[config.mk]
export PLATFORM = asap7
export DESIGN_NAME = mem_stage
export DESIGN_NICKNAME = d
export VERILOG_FILES = /design/src/rtl/mem_stage.sv
export SDC_FILE = /design/constraint.sdc
export NUM_CORES = 1
export LEC_CHECK = 0
export BUFFER_PORTS_ARGS = -buffer_cell BUFx2_ASAP7_75t_R
export CAP_MARGIN = 10
export CORE_MARGIN = 0.75
export CORE_UTILIZATION = 29
export CORNER = TC
export DETAILED_ROUTE_END_ITERATION = 10
export PLACE_DENSITY = 0.62
export SLEW_MARGIN = 10
export SYNTH_ARGS = -nofsm -noshare
export SYNTH_HDL_FRONTEND = slang
export SYNTH_SLANG_ARGS = --single-unit
[constraint.sdc]
# times in ps, capacitances in fF
create_clock -name clk -period 380 [get_ports clk]
set_input_delay 76 -clock clk [delete_from_list [all_inputs] [get_ports clk]]
set_output_delay 76 -clock clk [all_outputs]
set_load 10 [all_outputs]
[src/rtl/mem_stage.sv]
// mem_stage: MEM stage of the 5-stage RISC-V pipeline.
// Resolves branches from the EX/MEM register, runs word loads/stores over a
// registered req/ack data-memory port guarded by a timeout watchdog, stalls
// the upstream stages while an access is outstanding, and loads the MEM/WB
// pipeline register for writeback.
module mem_stage #(
    parameter int unsigned TIMEOUT     = 255,
    parameter int unsigned CNT_W       = 8,
    parameter bit          ALIGN_CHECK = 1'b1
) (
    input  logic        clk,
    input  logic        reset,

    // EX/MEM pipeline register
    input  logic        ex_mem_valid,
    input  logic [1:0]  wb_ctl,
    input  logic        branch,
    input  logic        memread,
    input  logic        memwrite,
    input  logic [31:0] EX_MEM_NPC,
    input  logic        zero,
    input  logic [31:0] alu_result,
    input  logic [31:0] rdata2out,
    input  logic [4:0]  five_bit_muxout,

    // Branch resolution
    output logic        pc_src,
    output logic [31:0] branch_target,

    // Pipeline control
    output logic        mem_stall,
    output logic        mem_fault,

    // Data-memory port
    output logic        dmem_req,
    output logic        dmem_we,
    output logic [31:0] dmem_addr,
    output logic [31:0] dmem_wdata,
    input  logic [31:0] dmem_rdata,
    input  logic        dmem_ack,

    // MEM/WB pipeline register
    output logic [1:0]  wb_ctlout,
    output logic [31:0] read_data,
    output logic [31:0] mem_alu_result,
    output logic [4:0]  mem_write_reg,
    output logic        mem_wb_valid
);

    typedef enum logic {
        S_IDLE,
        S_WAIT
    } state_t;

    // Last watchdog count before the access is abandoned.
    localparam logic [CNT_W-1:0] LAST_CNT = CNT_W'(TIMEOUT - 1);

    state_t           state;
    logic [CNT_W-1:0] counter;

    logic is_mem;
    logic load_only;
    logic misaligned;
    logic at_limit;

    // A set memwrite dominates: an instruction flagged as both is a store.
    assign is_mem     = ex_mem_valid & (memread | memwrite);
    assign load_only  = memread & ~memwrite;
    assign misaligned = ALIGN_CHECK && (alu_result[1:0] != 2'b00);
    assign at_limit   = (counter == LAST_CNT);

    assign pc_src        = ex_mem_valid & branch & zero;
    assign branch_target = EX_MEM_NPC;

    // Stall upstream while an access is being issued or is still outstanding.
    always_comb begin
        mem_stall = 1'b0;
        case (state)
            S_IDLE:  mem_stall = is_mem & ~misaligned;
            S_WAIT:  mem_stall = ~dmem_ack & ~at_limit;
            default: mem_stall = 1'b0;
        endcase
    end

    // Access FSM, watchdog counter, memory port and MEM/WB register.
    always_ff @(posedge clk) begin
        if (reset) begin
            state          <= S_IDLE;
            counter        <= '0;
            dmem_req       <= 1'b0;
            dmem_we        <= 1'b0;
            dmem_addr      <= '0;
            dmem_wdata     <= '0;
            mem_fault      <= 1'b0;
            wb_ctlout      <= '0;
            read_data      <= '0;
            mem_alu_result <= '0;
            mem_write_reg  <= '0;
            mem_wb_valid   <= 1'b0;
        end else begin
            mem_fault <= 1'b0;
            case (state)
                S_IDLE: begin
                    if (is_mem && !misaligned) begin
                        dmem_req     <= 1'b1;
                        dmem_we      <= memwrite;
                        dmem_addr    <= alu_result;
                        dmem_wdata   <= rdata2out;
                        counter      <= '0;
                        mem_wb_valid <= 1'b0;
                        state        <= S_WAIT;
                    end else if (is_mem) begin
                        // Misaligned: retire with writeback suppressed.
                        mem_fault      <= 1'b1;
                        wb_ctlout      <= '0;
                        read_data      <= '0;
                        mem_alu_result <= alu_result;
                        mem_write_reg  <= five_bit_muxout;
                        mem_wb_valid   <= 1'b1;
                    end else begin
                        wb_ctlout      <= wb_ctl;
                        read_data      <= '0;
                        mem_alu_result <= alu_result;
                        mem_write_reg  <= five_bit_muxout;
                        mem_wb_valid   <= ex_mem_valid;
                    end
                end

                S_WAIT: begin
                    if (dmem_ack) begin
                        // Ack takes priority over a coincident timeout.
                        wb_ctlout      <= wb_ctl;
                        read_data      <= load_only ? dmem_rdata : '0;
                        mem_alu_result <= alu_result;
                        mem_write_reg  <= five_bit_muxout;
                        mem_wb_valid   <= 1'b1;
                        dmem_req       <= 1'b0;
                        state          <= S_IDLE;
                    end else if (at_limit) begin
                        mem_fault      <= 1'b1;
                        wb_ctlout      <= '0;
                        read_data      <= '0;
                        mem_alu_result <= alu_result;
                        mem_write_reg  <= five_bit_muxout;
                        mem_wb_valid   <= 1'b1;
                        dmem_req       <= 1'b0;
                        state          <= S_IDLE;
                    end else begin
                        counter      <= counter + CNT_W'(1);
                        mem_wb_valid <= 1'b0;
                    end
                end

                default: state <= S_IDLE;
            endcase
        end
    end

endmodule

# Yosys cells after proc, flatten, opt, wreduce, memory -nomap -nowiden

Index checks and enable logic that the tools add are counted.

Input port bits: 143
Output and inout port bits: 173
Bits in registers: 148
Logic and storage cells: 78

Bitwise gates (word level): 12
Equal/unequal tests: 6
$add $sub $neg: 1
Reductions and logical operators: 7
Mux-type cells: 40

Operator list:

| operator                                                        | number |
|---|---|
| 32-bit 2-to-1 mux                                               | 7 |
| 32-bit one-hot mux with 2 select lines                          | 2 |
| 8-bit 2-to-1 mux                                                | 3 |
| 8-bit one-hot mux with 2 select lines                           | 1 |
| 5-bit 2-to-1 mux                                                | 3 |
| 1-bit 2-to-1 mux                                                | 13 |
| 1-bit one-hot mux with 2 select lines                           | 5 |
| 5-bit one-hot mux with 2 select lines                           | 1 |
| 8-bit by 1-bit adder with 8-bit output, second input constant   | 1 |
| 8-bit equality test, second input constant                      | 1 |
| 2-bit 2-to-1 mux                                                | 4 |
| 2-bit != test, second input constant                            | 4 |
| 1-bit AND                                                       | 6 |
| 2-bit AND reduction                                             | 3 |
| 1-bit NOT                                                       | 5 |
| 2-bit one-hot mux with 2 select lines                           | 1 |
| 3-bit by 2-bit != test with 1-bit output, second input constant | 1 |
| 3-bit AND reduction                                             | 1 |
| 2-bit nonzero test                                              | 1 |
| 1-bit logical AND                                               | 1 |
| 1-bit zero test                                                 | 1 |
| 1-bit OR                                                        | 1 |

# Depth between registers and ports, before layout

Gate-level depths: netlist of run 1.

Word-level depth: 5
Mapped depth: 8
Gate-level depth less buffers: 5

# Least setup slack after synthesis of run 1

Ideal clock, no wire load.

Path kind: reg-to-output
From: register counter[4]
To: output port mem_stall
Data arrival time: 284.0 ps
Path slack: 20.0 ps
Required time: 304.0 ps
Stages on the path, launching flop included: 7
Path through: DFFHQNx1 OR4x1 OR5x1 BUFx3 AOI21x1 INVx3 BUFx3

Word-level cells in the longest chain between the ends: 4

Ends and longest elaborated chain:

| element                               | RTL line | RTL |
|---|---|---|
| from (decl)                           | 59       | `logic [CNT_W-1:0] counter;` |
| from (signal assigned)                | 149      | `counter <= counter + CNT_W'(1);` |
| 8-bit equality test                   | 70       | `assign at_limit = (counter == LAST_CNT);` |
| 1-bit NOT                             | 80       | `S_WAIT: mem_stall = ~dmem_ack & ~at_limit;` |
| 1-bit AND                             | 80       |  |
| 1-bit one-hot mux with 2 select lines | 78       | `case (state)` |
| to (decl)                             | 31       | `output logic mem_stall,` |

Every way passes these cells.

# Worst setup path after layout of run 1

From: register counter[6]
To: output port mem_stall

Same word-level chain as after synthesis.

==> run summary, run 1 <==
Vias in the first global route = 6593
Core Box Area = 319 µm²
Net Sw Frac = 0.288
Final Cycle Share = 0.982
Non-Filler Instances = 1035
Syn Inst Count = 691
Final #Nets = 1034
Clock buffer count from CTS = 17
Reg-to-reg slack, setup = 53 ps
Antenna cells = 0
Die Span Y = 19.4 µm
Post-Place Cells = 997
Fmax = 2.68 GHz
Setup TNS = 0 ps
Die Wd = 19.4 µm
Reg clk slew, reported paths = 17 ps
Cell Area, Synth = 93.2 µm²
Max-slew headroom = 0.399
Post-route DRC = 0
Post-synth net total = 834
Clock power share = 0.390
Status = finished clean
Ratio of cells with drive above 1 in the final layout = 0.423
Via density per instance = 6.95
Initial DRC count = 157
WP data arrival = 297 ps
Grt ovf = 0
Routed via count = 7189
R2R depth = 5
Placer Congestion = 0.572
CTS tree = built
Critical path endpoint = mem_stall
Count of hold-fix buffers inserted at cts = 0
WL/cell = 2.28 µm
Initial Utilization = 0.293
CP Cell Sequence = OR4x1, OR5x1, AOI21x1, INVx3, BUFx6f
Crit. End Element = output pin
Synth warn = 1
Gate power share = 0.173
Leading area contributor after synthesis = DFFHQNx1
Min-Delay Path Class = input pin to flop
Sequential-to-total area share from yosys stat = 0.463
Cell variety after synth = 25
Critical Path RT = 304 ps
Max-slew violations = 0
Endpoints failing hold = 0
Type of origin of the critical path = flop
MaxCap Viol Count = 0
Htree depth = 4
Worst Tran Pin Value = 192 ps
Largest net degree at the start of global routing = 73
Rows = 66
R2r endpoint = dmem_addr[2]$_SDFFE_PP0P_
Clock latency on the worst-skew pair = 86 ps
Layout area overhead = 24.6%
Post-route ant nets = 0
Area fraction of the dominant cell type after synthesis = 0.463
Placed Area = 110 µm²
P_sw = 0.325 mW
Peak VDD IR = 2800 µV
Sink Count = 148
Critical path's slowest cell = DFFHQNx1
Detailed Routing Iterations Pass 1 = 5
RSZ-0062 raised after global routing = yes
Clock Path Buffers = 2
Root Driver = BUFx4
Setup crit start = counter[6]$_SDFFE_PP0P_
Post-Route WL = 2360 µm
Delay-heaviest family, CP = simple AND/OR/NAND/NOR gates
Reg power frac = 0.437
Hold path depth = 2
Setup-failing EPs final = 0
Synth area leaders = DFFHQNx1, AOI211x1, OA211x2
Flops & latches, synth = 148
Maximum fanout along the worst path = 3
Mean post-synth cell area = 0.135 µm²
Global-route wire length before repair = 3620 µm
CP peak stage delay = 58 ps
Cell-internal power = 0.805 mW
Power per Cell Area = 9740 nW/µm²
Die Area = 377 µm²
Gr usage total = 0.0754
Ports = 316
R2r startpoint = state$_SDFF_PP0_
Number of buffer and inverter stages on the critical path = 2
Post-DP HPWL = 1620 µm
Kind of critical path = flop to output pin
PortBufs = 251
CP Depth = 5
LEAKAGE = 103 nW
Ys async rst share = 0
Min cycle time layout = 373 ps
Clock skew = 6.86 ps
Main synth FF type = DFFHQNx1
Post-route cell area = 116 µm²
==> placed cells by master (no fill, tap or decap), types with 4 or more instances in the layout <==
| master | instances |
|---|---|
| AOI21x1 | 7 |
| INVx1 | 151 |
| AO21x1 | 70 |
| AOI211x1 | 76 |
| AO32x1 | 36 |
| BUFx3 | 17 |
| DFFHQNx1 | 147 |
| OR5x1 | 4 |
| OA211x2 | 65 |
| NOR2x1 | 11 |
| AND3x1 | 5 |
| BUFx2 | 253 |
| BUFx6f | 7 |
| INVx3 | 6 |
| BUFx10 | 19 |
==> worst reg2reg max path: cells and delay by family (launching register included) <==
family / cells / stage delay [ps]
flip-flops: 1 / 52
AO/OA/AOI/OAI: 2 / 97
buffers and inverters: 2 / 70
AND/OR/NAND/NOR: 1 / 98
==> Yosys cell counts, types with 4 or more instances <==
| cell type | number |
|---|---|
| DFFHQNx1 | 148 |
| OR5x1 | 4 |
| AOI21x1 | 7 |
| AOI211x1 | 76 |
| OA211x2 | 65 |
| AO21x1 | 70 |
| AO32x1 | 36 |
| NOR2x1 | 11 |
| INVx1 | 152 |
| AND3x1 | 5 |
| BUFx2 | 85 |
| BUFx3 | 8 |
==> logic make-up after synthesis <==
logic type / synth area share
AO/OA/AOI/OAI: 0.356
buffers and inverters: 0.148
flip-flops: 0.463
AND/OR/NAND/NOR: 0.0330
==> per-stage QoR <==
step	hold WS, ps	power (mW)	utilization	setup slack, ps
5_1_grt	2.40	1.16	0.364	-6.29
3_5_place_dp	54.8	0.703	0.346	47.8
2_1_floorplan	52.6	0.677	-	20.0
4_1_cts	4.70	1.14	0.364	-0.0847
3_3_place_gp	55.1	0.703	0.346	48.8
6_report	9.15	1.13	0.364	6.81
==> layout make-up <==
class	count	area [µm²]
inverters	153	6.74
multi-input cells	296	36.3
clock inverters	6	0.467
flip-flops and latches	148	43.2
clock buffers	25	4.67
repair buffers	275	20.9
well taps	132	3.85
fillers	1540	202
==> routing by layer <==
layer	part of all wire	vias up	global-route usage	wire, µm
M1	-	2744	-	-
M2	0.40	3733	0.175	937
M3	0.42	543	0.127	997
M4	0.14	161	0.0482	338
M5	0.036	8	0.0229	86
M6	0	0	0.000668	0
M7	0	-	0	0
==> worst min-delay path by stage <==
stage,start,endpoint,slack (ps)
final,dmem_rdata[18],read_data[18]$_SDFFE_PP0P_,9
after global routing,dmem_rdata[26],read_data[26]$_SDFFE_PP0P_,2
after CTS,dmem_rdata[18],read_data[18]$_SDFFE_PP0P_,5
after detailed placement,dmem_addr[1]$_SDFFE_PP0P_,dmem_addr[1]$_SDFFE_PP0P_,55
after global placement,dmem_addr[0]$_SDFFE_PP0P_,dmem_addr[0]$_SDFFE_PP0P_,55
after floorplan,dmem_addr[0]$_SDFFE_PP0P_,dmem_addr[0]$_SDFFE_PP0P_,53
==> power groups by stage <==
stage,clock network [mW],logic (mW),registers (mW)
global route,0.463,0.204,0.494
CTS,0.448,0.197,0.494
detailed placement,0,0.195,0.508
floorplan,0,0.169,0.507
finish,0.442,0.196,0.494
global placement,0,0.195,0.508
==> timing repair <==
action / in CTS / in global routing
pin swaps: 3 / 3
setup endpoints to repair: 1 / 1
setup buffers: 4 / 3
gates cloned: 0 / 0
resized for setup: 3 / 1
Note: power is estimated with default switching activity, not from simulation.
==> inputs of run 2 (changes only) <==
Settings changed: CTS_BUF_LIST from default to BUFx4_ASAP7_75t_R.
==> run 2 against run 1 <==
Against the previous run:
- sequential power down 1%
- maximum frequency rose by 1.6%
- cell area is 2.1% lower
- register-to-register slack worse by 6 ps
- worst setup slack improved by 5.9 ps
- largest power group unchanged
==> run summary, run 2 (synthesized netlist as in run 1, its figures left out) <==
Post-Route WL = 2350 µm
Crit. End Element = output pin
Post-route ant nets = 0
Detailed Routing Iterations Pass 1 = 4
Clock skew = 6.33 ps
Sequential Area = 43.2 µm²
Max-slew headroom = 0.404
Ratio of cells with drive above 1 in the final layout = 0.422
WL/cell = 2.27 µm
Root Driver = BUFx4
R2r startpoint = state$_SDFF_PP0_
Initial Utilization = 0.293
Grt ovf = 0
Kind of critical path = flop to output pin
Endpoints failing hold = 0
Area of the multi-input gates = 36.3 µm²
Global-route wire length before repair = 3610 µm
Reg clk slew, reported paths = 26 ps
Post-route DRC = 0
Placer Congestion = 0.572
Peak VDD IR = 2060 µV
Commonest non-fill, non-tap cell in the layout = BUFx2
Post-route cell area = 114 µm²
Routed via count = 7203
Die Span Y = 19.4 µm
Antenna cells = 0
Vias in the first global route = 6600
MaxCap Viol Count = 0
Final Cycle Share = 0.966
Hold Crit Start = dmem_rdata[18]
Commonest cells after routing, fill and taps aside = BUFx2, INVx1, DFFHQNx1
Ports = 316
Tot Pwr = 0.960 mW
Placed Area = 110 µm²
Largest net degree at the start of global routing = 73
Core Box Area = 319 µm²
Layout area overhead = 22.0%
Via density per instance = 6.97
CTS tree = built
Setup-failing EPs final = 0
Maximum fanout along the worst path = 3
Clock Path Buffers = 2
Type of origin of the critical path = flop
Gr usage total = 0.0753
Count of hold-fix buffers inserted at cts = 0
Critical Path RT = 304 ps
PortBufs = 251
Clock buffer count from CTS = 17
Final #Nets = 1033
Worst Tran Pin Value = 191 ps
Min cycle time layout = 367 ps
Rows = 66
Min-Delay Path Class = input pin to flop
Initial DRC count = 143
LEAKAGE = 98.8 nW
Setup crit start = counter[6]$_SDFFE_PP0P_
WP data arrival = 291 ps
Die Wd = 19.4 µm
Die Area = 377 µm²
Fill cells = 1547
Htree depth = 4
Fmax = 2.72 GHz
Status = finished clean
Post-DP HPWL = 1620 µm
Clock latency on the worst-skew pair = 78 ps
Power per Cell Area = 8440 nW/µm²
Sink Count = 148
Max-slew violations = 0
==> run 2: changes by cell type in the layout (fill, tap and decap cells not counted), sizes merged <==
cell	delta
INV	+5
BUF	-6
==> run 2: routing by layer <==
layer	track usage	routed length (µm)	up-vias
M6	0.000668	0	0
M1	-	-	2742
M7	0	0	-
M3	0.127	989	567
M4	0.0484	341	157
M2	0.174	928	3729
M5	0.0232	86	8
==> run 2: layout make-up <==
cell class                      instances  share of cell area
Inverter                              153              0.0592
Timing Repair Buffer                  274               0.183
Clock buffer                           20              0.0180
Tap cell                              132              0.0339
Clock inverter                         11             0.00692
Sequential cell                       148               0.380
Multi-Input combinational cell        296               0.319
==> run 2: worst paths after layout <==
check / endpoint / slack, ps / depth (start not counted)
max: mem_stall / 13 / 5
min reg2reg: dmem_addr[1]$_SDFFE_PP0P_ / 54 / 1
max reg2reg: dmem_addr[2]$_SDFFE_PP0P_ / 47 / 5
min: read_data[18]$_SDFFE_PP0P_ / 14 / 2
==> run 2: where the power goes <==
| group | internal [mW] | switching (mW) | leakage (nW) | total (mW) |
|---|---|---|---|---|
| clock network | 0.104 | 0.171 | 3.21 | 0.276 |
| logic | 0.0643 | 0.131 | 62.6 | 0.195 |
| registers | 0.481 | 0.00843 | 33.0 | 0.489 |
| total | 0.649 | 0.311 | 98.8 | 0.960 |
==> run 2: repair_timing <==
action,in CTS,in global routing
endpoints found under the setup margin,1,1
resized for setup,2,2
pin swaps,3,1
setup buffers,4,2
==> run 2: stage by stage <==
step	TNS, ps	utilization	cells	setup WS [ps]	hold WS [ps]
floorplan	0	-	691	20.0	52.6
global placement	0	0.346	997	48.8	55.1
detailed placement	0	0.346	997	47.8	54.8
CTS	0	0.356	1032	2.91	10.3
global route	-0.387	0.357	1034	-0.387	6.57
finish	0	0.357	1034	12.8	14.1
==> run 2: worst max-delay path, stage by stage (launching register included) <==
cell      delay (ps)
DFFHQNx1          61
OR4x1             44
OR5x1             47
AOI21x1           23
INVx3             12
BUFx6f            23
==> inputs of run 3 (changes only) <==
Settings changed: CORE_MARGIN 0.75 to 1.2, PLACE_DENSITY 0.62 to default.
==> run 3 against run 2 <==
Against the previous run:
- sequential share of layout area is essentially flat
- first-iteration DRC count is 47% higher
- critical path type unchanged
- sequential power about the same
- global-route usage down 0.21 points
- maximum frequency is 0.11% lower
- clock power grew 6%
- register-to-register slack better by 26 ps
- via count down 0.21%
- core utilization up 0.53 points
- final cell count is 0.19% lower
- critical path depth did not move
- clock skew down 0.84 ps
==> run summary, run 3 (synthesized netlist as in run 1, its figures left out) <==
Tot Pwr = 0.977 mW
Post-route ant nets = 0
Hold Crit Start = dmem_rdata[21]
Post-DP HPWL = 1750 µm
Status = finished clean
Kind of critical path = flop to output pin
Peak VDD IR = 2400 µV
Ratio of cells with drive above 1 in the final layout = 0.422
M2 wire length = 992 µm
Maximum fanout along the worst path = 2
Setup crit start = counter[3]$_SDFFE_PP0P_
Root Driver = BUFx4
Vias in the first global route = 6650
Worst Tran Pin Value = 160 ps
Commonest non-fill, non-tap cell in the layout = BUFx2
Post-route worst setup slack = 12.4 ps
Die Span Y = 20.3 µm
Type of origin of the critical path = flop
CP Cell Sequence = OR4x1, OR5x1, AOI21x1, INVx3, BUFx6f
Endpoints failing hold = 0
M4 routed WL = 402 µm
Detailed Routing Iterations Pass 1 = 4
Clock skew = 5.49 ps
Final #Nets = 1032
Htree depth = 4
Fill cells = 1540
Min cycle time layout = 368 ps
Ports = 316
Initial Utilization = 0.297
Post-route DRC = 0
Non-Filler Instances = 1032
Clock Path Buffers = 2
Die Area = 413 µm²
R2r startpoint = counter[3]$_SDFFE_PP0P_
WL M3 = 993 µm
Sequential Area = 43.2 µm²
RSZ-0062 raised after global routing = yes
CP peak stage delay = 58 ps
CTS tree = built
Commonest cells after routing, fill and taps aside = BUFx2, INVx1, DFFHQNx1
Clock latency on the worst-skew pair = 77 ps
Critical Path RT = 304 ps
Setup-failing EPs final = 0
Post-Place Cells = 995
Layout area overhead = 21.9%
Sink Count = 148
Setup slack at placement = 42.9 ps
Post-Route WL = 2500 µm
Core Box Area = 314 µm²
Grt ovf = 0
WP data arrival = 292 ps
Global-route wire length before repair = 3770 µm
Power per Cell Area = 8600 nW/µm²
LEAKAGE = 98.6 nW
Die Wd = 20.3 µm
Crit. End Element = output pin
Clock buffer count from CTS = 17
Routed via count = 7188
Rows = 65
WL/cell = 2.42 µm
Max-slew headroom = 0.501
MaxCap Viol Count = 0
Area of the multi-input gates = 36.3 µm²
Gr usage total = 0.0732
Initial DRC count = 210
Largest net degree at the start of global routing = 73
Final Core Density = 0.362
Max-slew violations = 0
Antenna cells = 0
Via density per instance = 6.97
PortBufs = 251
Fmax = 2.72 GHz
Critical path's slowest cell = DFFHQNx1
Min-Delay Path Class = input pin to flop
Final Cycle Share = 0.967
Placer Congestion = 0.567
Reg clk slew, reported paths = 27 ps
==> run 3: layout make-up <==
class,instances,share of cell area
sequential,148,0.380
multi-input combinational,296,0.319
timing repair buffer,273,0.181
inverter,153,0.0593
tap,130,0.0334
clock buffer,18,0.0162
clock inverter,14,0.0114
==> run 3: metrics by stage <==
stage / instance area, µm² / TNS (ps) / hold slack [ps]
after detailed placement: 110 / 0 / 54.6
final: 114 / 0 / 15.0
after CTS: 114 / 0 / 10.2
after global routing: 114 / -5.12 / 6.69
after floorplan: 93.2 / 0 / 52.6
after global placement: 110 / 0 / 54.9
==> run 3: final timing paths <==
kind                                                  endpoint  slack [ps]  depth (start not counted)
worst max register to register  mem_alu_result[0]$_SDFFE_PP0P_          73                          6
worst max-delay path                                 mem_stall          12                          5
worst min register to register       dmem_addr[1]$_SDFFE_PP0P_          55                          1
worst min-delay path                read_data[21]$_SDFFE_PP0P_          15                          2
==> run 3: routing by layer <==
| metal | GRT usage | share of wire |
|---|---|---|
| M2 | 0.168 | 0.40 |
| M3 | 0.118 | 0.40 |
| M4 | 0.0560 | 0.16 |
| M5 | 0.0226 | 0.044 |
| M6 | 0.00107 | 0.00040 |
| M7 | 0 | 0 |
==> run 3: repair_timing <==
action,in CTS,in global routing
hold buffers,0,0
gates resized for setup,3,1
pin swaps,3,1
setup endpoints to repair,1,1
setup buffers,4,1
==> run 3: power by group <==
group / total (mW) / internal (mW) / switching, mW
clock: 0.293 / 0.104 / 0.188
combinational: 0.195 / 0.0634 / 0.132
sequential: 0.489 / 0.480 / 0.00848
total: 0.977 / 0.648 / 0.328
==> run 3: critical path: cells and delay by family (launching register included) <==
kind / cells / cell delay, ps
DFF: 1 / 58
and+or+nand+nor: 2 / 92
buffers and inverters: 2 / 38
AOI/OAI and AO/OA: 1 / 24
